==> src/rtl/alu_cmd_seq_if.sv <==
// Command and result handshake channels between an initiator and alu_cmd_seq.
// master drives commands and consumes results; slave is the sequencer side.
interface alu_cmd_seq_if;
  logic       cmd_valid;
  logic       cmd_ready;
  logic [3:0] cmd_op;
  logic [7:0] cmd_a;
  logic [7:0] cmd_b;
  logic       cmd_use_acc;
  logic       res_valid;
  logic       res_ready;
  logic [7:0] res_data;
  logic [3:0] res_flag;
  logic       res_err;

  modport master (
    output cmd_valid, cmd_op, cmd_a, cmd_b, cmd_use_acc, res_ready,
    input  cmd_ready, res_valid, res_data, res_flag, res_err
  );

  modport slave (
    input  cmd_valid, cmd_op, cmd_a, cmd_b, cmd_use_acc, res_ready,
    output cmd_ready, res_valid, res_data, res_flag, res_err
  );
endinterface

==> src/rtl/alu_cmd_seq.sv <==
// Sequencer feeding an external combinational 8-bit ALU: registers a command onto
// the ALU bus, captures the result a cycle later and returns it over a handshake.
module alu_cmd_seq (
  input  logic               clk,
  input  logic               rst,
  alu_cmd_seq_if.slave       bus,
  input  logic               clr_sticky,
  output logic [7:0]         alu_a,
  output logic [7:0]         alu_b,
  output logic [3:0]         alu_sel,
  input  logic [7:0]         alu_out,
  input  logic [3:0]         alu_flag,
  output logic [7:0]         acc,
  output logic [3:0]         sticky_flag,
  output logic [7:0]         op_cnt
);

  typedef enum logic [1:0] {IDLE, EXEC, DONE} state_t;

  state_t     state;
  logic       cmd_ready_r;
  logic       res_valid_r;
  logic       res_err_r;
  logic [7:0] res_data_r;
  logic [3:0] res_flag_r;
  logic       err_p0;
  logic       accept;
  logic       capture_ok;

  // Clear takes effect before the new flags are merged in.
  function automatic logic [3:0] sticky_next(input logic [3:0] cur,
                                             input logic       clr,
                                             input logic       cap,
                                             input logic [3:0] flags);
    logic [3:0] base;
    base = clr ? 4'h0 : cur;
    return cap ? (base | flags) : base;
  endfunction

  assign accept     = cmd_ready_r & bus.cmd_valid;
  assign capture_ok = (state == EXEC) & ~err_p0;

  assign bus.cmd_ready = cmd_ready_r;
  assign bus.res_valid = res_valid_r;
  assign bus.res_data  = res_data_r;
  assign bus.res_flag  = res_flag_r;
  assign bus.res_err   = res_err_r;

  always_ff @(posedge clk or posedge rst) begin
    if (rst) begin
      state       <= IDLE;
      cmd_ready_r <= 1'b0;
      res_valid_r <= 1'b0;
      res_err_r   <= 1'b0;
      res_data_r  <= 8'h00;
      res_flag_r  <= 4'h0;
      err_p0      <= 1'b0;
      alu_a       <= 8'h00;
      alu_b       <= 8'h00;
      alu_sel     <= 4'h0;
      acc         <= 8'h00;
      sticky_flag <= 4'h0;
      op_cnt      <= 8'h00;
    end else begin
      sticky_flag <= sticky_next(sticky_flag, clr_sticky, capture_ok, alu_flag);
      case (state)
        // p0: accept a command and launch it onto the ALU bus
        IDLE: begin
          if (accept) begin
            alu_a       <= bus.cmd_use_acc ? acc : bus.cmd_a;
            alu_b       <= bus.cmd_b;
            alu_sel     <= bus.cmd_op;
            err_p0      <= (bus.cmd_op > 4'hB);
            cmd_ready_r <= 1'b0;
            state       <= EXEC;
          end else begin
            cmd_ready_r <= 1'b1;
          end
        end
        // p1: ALU has had a full cycle to settle; capture it
        EXEC: begin
          if (err_p0) begin
            res_data_r <= 8'h00;
            res_flag_r <= 4'h0;
            res_err_r  <= 1'b1;
          end else begin
            res_data_r <= alu_out;
            res_flag_r <= alu_flag;
            res_err_r  <= 1'b0;
            acc        <= alu_out;
          end
          res_valid_r <= 1'b1;
          state       <= DONE;
        end
        // p2: hold the result until the consumer takes it
        DONE: begin
          if (bus.res_ready) begin
            res_valid_r <= 1'b0;
            cmd_ready_r <= 1'b1;
            op_cnt      <= op_cnt + 8'd1;
            state       <= IDLE;
          end
        end
        default: begin
          state       <= IDLE;
          cmd_ready_r <= 1'b0;
          res_valid_r <= 1'b0;
        end
      endcase
    end
  end

endmodule

==> src/flat_wrapper.sv <==
// flat-port wrapper written by rule: the top's interface ports become plain ports
module alu_cmd_seq_flat 
  (clk, rst, clr_sticky, alu_a, alu_b, alu_sel, alu_out, alu_flag, acc, sticky_flag, op_cnt, bus_cmd_valid, bus_cmd_op, bus_cmd_a, bus_cmd_b, bus_cmd_use_acc, bus_res_ready, bus_cmd_ready, bus_res_valid, bus_res_data, bus_res_flag, bus_res_err);
  alu_cmd_seq_if bus_i ();
  input  logic clk;
  input  logic rst;
  input  logic clr_sticky;
  output logic [7:0] alu_a;
  output logic [7:0] alu_b;
  output logic [3:0] alu_sel;
  input  logic [7:0] alu_out;
  input  logic [3:0] alu_flag;
  output logic [7:0] acc;
  output logic [3:0] sticky_flag;
  output logic [7:0] op_cnt;
  input wire logic [$bits(bus_i.cmd_valid)-1:0] bus_cmd_valid;
  input wire logic [$bits(bus_i.cmd_op)-1:0] bus_cmd_op;
  input wire logic [$bits(bus_i.cmd_a)-1:0] bus_cmd_a;
  input wire logic [$bits(bus_i.cmd_b)-1:0] bus_cmd_b;
  input wire logic [$bits(bus_i.cmd_use_acc)-1:0] bus_cmd_use_acc;
  input wire logic [$bits(bus_i.res_ready)-1:0] bus_res_ready;
  output wire logic [$bits(bus_i.cmd_ready)-1:0] bus_cmd_ready;
  output wire logic [$bits(bus_i.res_valid)-1:0] bus_res_valid;
  output wire logic [$bits(bus_i.res_data)-1:0] bus_res_data;
  output wire logic [$bits(bus_i.res_flag)-1:0] bus_res_flag;
  output wire logic [$bits(bus_i.res_err)-1:0] bus_res_err;
  assign bus_i.cmd_valid = bus_cmd_valid;
  assign bus_i.cmd_op = bus_cmd_op;
  assign bus_i.cmd_a = bus_cmd_a;
  assign bus_i.cmd_b = bus_cmd_b;
  assign bus_i.cmd_use_acc = bus_cmd_use_acc;
  assign bus_i.res_ready = bus_res_ready;
  assign bus_cmd_ready = bus_i.cmd_ready;
  assign bus_res_valid = bus_i.res_valid;
  assign bus_res_data = bus_i.res_data;
  assign bus_res_flag = bus_i.res_flag;
  assign bus_res_err = bus_i.res_err;
  alu_cmd_seq u_core (.clk(clk), .rst(rst), .bus(bus_i), .clr_sticky(clr_sticky), .alu_a(alu_a), .alu_b(alu_b), .alu_sel(alu_sel), .alu_out(alu_out), .alu_flag(alu_flag), .acc(acc), .sticky_flag(sticky_flag), .op_cnt(op_cnt));
endmodule
==> config.mk <==
export PLATFORM = ihp-sg13g2
export DESIGN_NAME = alu_cmd_seq_flat
export DESIGN_NICKNAME = d
export VERILOG_FILES = /design/src/rtl/alu_cmd_seq_if.sv /design/src/rtl/alu_cmd_seq.sv /design/src/flat_wrapper.sv
export SDC_FILE = /design/constraint.sdc
export NUM_CORES = 1
export LEC_CHECK = 0
export ABC_CLOCK_PERIOD_IN_PS = 1200
export CAP_MARGIN = 10
export CORE_ASPECT_RATIO = 0.5
export CORE_UTILIZATION = 54
export DETAILED_ROUTE_END_ITERATION = 8
export DONT_BUFFER_PORTS = 1
export HOLD_SLACK_MARGIN = 0.15
export PLACE_DENSITY = 0.76
export SLEW_MARGIN = 40
export SYNTH_ARGS = -nofsm -noshare
export SYNTH_HDL_FRONTEND = slang
export SYNTH_SLANG_ARGS = --single-unit
==> constraint.sdc <==
create_clock -name clk -period 1.2 [get_ports clk]
set_input_delay 0.06 -clock clk [delete_from_list [all_inputs] [get_ports clk]]
set_output_delay 0.06 -clock clk [all_outputs]
set_load 0.005 [all_outputs]
==> results.cfg, run 1 <==
[cells_and_area]
syn2layout_area_growth_pct = 28.3
fin_nets = 291
final_util_pct = 73.3
design_area_um2 = 5620
antenna_cells = 0
stdcell_count = 257
drive_gt1_share_pct = 11.7

[timing]
tns_ps = 0
slew_violations = 0
setup_viol = 0
drv_fanout = 1
finalCriticalPeriod_ps = 1080
clock_skew_ps = 2.39
post-route-period-util_pct = 89.8
hold_violations = 0
clock.fmax_mhz = 927
max_slew_margin_pct = 90.5
max_slew.worst_pin.slew_ps = 239
rsz0062_at_grt = no

[logic_synthesis]
synth_fp_nets = 212
yosys_most_used_dff = dfrbpq_1
syn_area_per_cell_um2 = 25.2
netlist_top_cells_area = dfrbpq_1, mux2_1, a21o_1, and2_1, buf_8
synth_most_common_cell = dfrbpq_1
synth_area_leader_cell = dfrbpq_1
yosysWarnings = 1
yosysUniqueCellTypes = 25
synth_seq_cells = 58
seq_area_frac_synth_pct = 64.9
synth_top_area_share_pct = 64.9
syn_area_um2 = 4380
synth_common_cells = dfrbpq_1, mux2_1, a21o_1
synth_cells = 174

[worst_hold_path]
hold_path_class = in -> reg

[routing]
dr_wl_metal3_mm = 3.35
dr_wl_metal4_um = 31
viasPerCell = 5.93
finalWirelength_mm = 8.52
drc = 0
first_pass_iters = 4
wl_metal2_mm = 5.14
wl_per_cell_um = 33.2
drtIter0Drc = 70
postRouteAntennaNets = 0
vias = 1525

[status]
violations = fanout limit
outcome = complete, but fails checks

[clock_network]
clkTransAtPathRegs_ps = 30
cts_tree = done
cts_buffers = 17
clockBufferDepth = 2
root_buffer = buf_4
clock_latency_ps = 320
htree_levels = 4
cts.sinks = 58

[die]
io_pins = 93
rows = 16
nWellTaps = 0
dieArea_um2 = 16000
core_area_um2 = 7660
start_util_pct = 57.1
die_w_um = 162
dieHeight_um = 98.7

[global_routing]
grt_antenna_before_repair = 0
gr-total-overflow = 0
grt_pass1_wl_mm = 12.8
track_usage_pct = 7.63
grt_pass1_vias = 1702
grt_max_degree = 17

[placed_design]
dpl-instance-area_um2 = 4450
place_congestion = 0.518
dp_hpwl_mm = 5.95
port_buffers = 0
dpl.cell_count = 187

[power]
irDropWorstVdd_uv = 17200
powerDensity_nw_per_um2 = 1290
total_leakage_power_nw = 180

[worst_setup_path]
start_kind = flip-flop
critPathCaptureType = flip-flop
setup.worst_path.class = reg -> reg
crit_arrival_ps = 1280
required_ps = 1410
path_max_fanout = 8

[flow_run]
max_cap_viol_count = 0
through the flow:
stage / total power [mW] / setup WS [ps] / hold slack, ps
floorplan: 5.17 / 210 / 183
global placement: 5.44 / 156 / 185
detailed placement: 5.50 / 59.1 / 185
CTS: 7.25 / 52.3 / 209
global route: 7.57 / 27.0 / 196
finish: 7.23 / 122 / 226
cells by family after synthesis:
kind of cell    share of synthesized area, %
xor+xnor                                2.65
buf+inv                                 3.69
compound gates                          5.80
mux                                     15.5
flops                                   64.9
simple gates                            7.50
report_power, final:
group,switching [mW],internal [mW]
Sequential,0.494,3.82
Clock,0.558,1.02
Combinational,0.463,0.876
registers in the layout, indices dropped and copies added, names as in the netlist:
name,cells
u_core.acc,8
u_core.alu_a,8
u_core.alu_b,8
u_core.alu_sel,4
u_core.bus.cmd_ready,1
u_core.bus.res_data,8
u_core.bus.res_err,1
u_core.bus.res_flag,4
u_core.bus.res_valid,1
u_core.err_p0,1
u_core.op_cnt,8
u_core.state,2
u_core.sticky_flag,4
worst max-delay path: stages, from the launching register on:
cell      delay (ps)
dfrbpq_1         240
inv_4             40
nor4_2           220
buf_1            250
mux2_1           210
area by class of cell:
cell class              instances  area, um^2
clock inverters                 6        32.7
clock buffers                  17         392
inverters                      10        61.7
flip-flops and latches         58        2840
repair buffers                 67         914
fillers                       298        2050
multi-input cells              99        1380
worst paths after layout:
path                                      start                     end  slack [ps]  cells past startpoint
max                        u_core.bus.cmd_ready         u_core.alu_a[7]         120                      4
min                                bus_cmd_b[7]         u_core.alu_b[7]         230                      2
max reg2reg                u_core.bus.cmd_ready         u_core.alu_a[7]         120                      4
min reg2reg                    u_core.op_cnt[4]        u_core.op_cnt[4]         310                      1
max in group asynchronous                   rst         u_core.alu_b[5]         460                      4
min in group asynchronous                   rst  u_core.bus.res_data[5]         350                      2
placed cells by master (no fill, tap or decap), drive strengths merged:
| cell type | instances |
|---|---|
| a21o | 16 |
| a21oi | 1 |
| a221oi | 1 |
| and2 | 13 |
| buf | 40 |
| dfrbpq | 58 |
| dlygate4sd3 | 44 |
| inv | 16 |
| mux2 | 37 |
| nand2 | 3 |
| nand2b | 1 |
| nand3b | 2 |
| nand4 | 1 |
| nor2 | 2 |
| nor2b | 4 |
| nor3 | 2 |
| nor4 | 5 |
| o21ai | 3 |
| xnor2 | 4 |
| xor2 | 4 |
metal layers:
metal,global-route usage [%],vias up,part of all wire [%]
Metal5,0,-,0
Metal4,0,0,0.36
Metal3,11.1,8,39
Metal2,20.7,707,60
Metal1,-,810,-
timing repair:
item | 4_1_cts | 5_1_grt
hold endpoints to repair | 68 | 0
setup buffers | 0 | 3
resized for setup | 0 | 0
endpoints found under the setup margin | 0 | 1
hold buffers | 44 | 0
(Power assumes the default switching activity.)
==> run 2, diff against run 1 <==
Settings changed: ABC_CLOCK_PERIOD_IN_PS 1200 to 1000, CORE_ASPECT_RATIO 0.5 to default, CORE_UTILIZATION 54 to 58, PLACE_DENSITY 0.76 to 0.78, RECOVER_POWER from default to 100, REMOVE_ABC_BUFFERS from default to 1.
Clock period 1.2 ns to 1 ns, I/O delays scaled along.
==> results.cfg, run 2 (synthesized netlist as in run 1, its figures left out) <==
[power]
total_leakage_power_nw = 150
power_mw = 8.89
irDropWorstVdd_uv = 12500
powerDensity_nw_per_um2 = 1550

[timing]
slew_violations = 0
max_slew_margin_pct = 91.4
max_slew.worst_pin.slew_ps = 216
clock.fmax_mhz = 1020
clock_skew_ps = 1.98
hold_violations = 0
finalCriticalPeriod_ps = 983
post-route-period-util_pct = 98.3
setup_viol = 0
rsz0062_at_grt = yes
drv_fanout = 1

[worst_setup_path]
setup.worst_path.class = reg -> reg
start_kind = flip-flop
required_ps = 1190
path_max_fanout = 8
crit_arrival_ps = 1180
critPathCaptureType = flip-flop

[die]
nWellTaps = 0
io_pins = 93
dieHeight_um = 122
start_util_pct = 60.9
rows = 22
die_w_um = 122
dieArea_um2 = 14900
core_area_um2 = 7190

[global_routing]
grt_max_degree = 17
grt_pass1_wl_mm = 13.4
gr-total-overflow = 0
grt_pass1_vias = 1732
track_usage_pct = 8.65
grt_antenna_before_repair = 0

[worst_hold_path]
hold_path_class = in -> reg

[clock_network]
cts.sinks = 58
cts_tree = done
clkTransAtPathRegs_ps = 30
cts_buffers = 17
root_buffer = buf_4
htree_levels = 4
clockBufferDepth = 2
clock_latency_ps = 320

[routing]
viasPerCell = 6.32
first_pass_iters = 4
drtIter0Drc = 131
finalWirelength_mm = 9.14
postRouteAntennaNets = 0
wl_per_cell_um = 34.6
drc = 0
vias = 1668

[cells_and_area]
fillers = 235
fin_nets = 298
drive_gt1_share_pct = 12.9
final_util_pct = 79.6
mostFrequentLayoutCell = dfrbpq_1
final_cell_mix = dfrbpq_1, dlygate4sd3_1, mux2_1
antenna_cells = 0
syn2layout_area_growth_pct = 30.6

[status]
violations = fanout limit
outcome = complete, but fails checks

[placed_design]
place_congestion = 0.554
port_buffers = 0
dp_hpwl_mm = 6.46

[flow_run]
max_cap_viol_count = 0
run 2: layout make-up:
| type | instances | area, um^2 | share of cell area, % |
|---|---|---|---|
| multi-input cells | 99 | 1400 | 24.4 |
| flip-flops and latches | 58 | 2840 | 49.7 |
| clock buffers | 17 | 392 | 6.85 |
| repair buffers | 74 | 996 | 17.4 |
| inverters | 10 | 59.9 | 1.05 |
| clock inverters | 6 | 32.7 | 0.571 |
run 2: per-stage QoR:
stage	setup slack [ps]	hold WS (ps)	cell area (um^2)	setup TNS (ps)	instances
6_report	17.4	226	5720	0	264
2_1_floorplan	-457	173	4280	-27230	167
3_5_place_dp	5.79	176	4500	0	192
5_1_grt	-66.1	221	5720	-120	264
3_3_place_gp	33.2	175	4500	0	192
4_1_cts	-3.20	219	5640	-3.20	259
run 2: worst paths after layout:
kind                               endpoint        startpoint  slack [ps]  cells past startpoint
setup / recovery           u_core.op_cnt[4]   u_core.state[1]          20                      4
hold / removal              u_core.alu_b[2]      bus_cmd_b[2]         230                      2
setup reg to reg           u_core.op_cnt[4]   u_core.state[1]          20                      4
hold reg to reg            u_core.op_cnt[7]  u_core.op_cnt[7]         290                      1
max in group asynchronous     u_core.acc[0]               rst          80                      4
min in group asynchronous   u_core.state[0]               rst         390                      2
run 2: worst max-delay path: stages, from the launching register on:
cell,delay (ps)
dfrbpq_1,220
nand3b_1,120
buf_2,150
nor4_1,210
xor2_1,150
run 2: where the power goes:
group	switching, mW	internal (mW)	total (mW)
logic	0.658	1.15	1.81
clock network	0.661	1.22	1.88
registers	0.617	4.59	5.20
run 2: metal layers:
metal | global-route usage, % | share of wire, % | wire length, um | vias to the layer above
Metal3 | 12.2 | 41 | 3750 | 25
Metal2 | 23.6 | 57 | 5220 | 817
Metal5 | 0 | 0 | 0 | -
Metal4 | 0.193 | 1.8 | 163 | 0
Metal1 | - | - | - | 826
run 2: what timing repair did:
item,CTS,global route
resized for setup,0,11
hold buffers,44,0
endpoints found under the setup margin,1,32
cloned,0,0
endpoints found under the hold margin,63,0
pin swaps,0,2
setup buffers,0,6
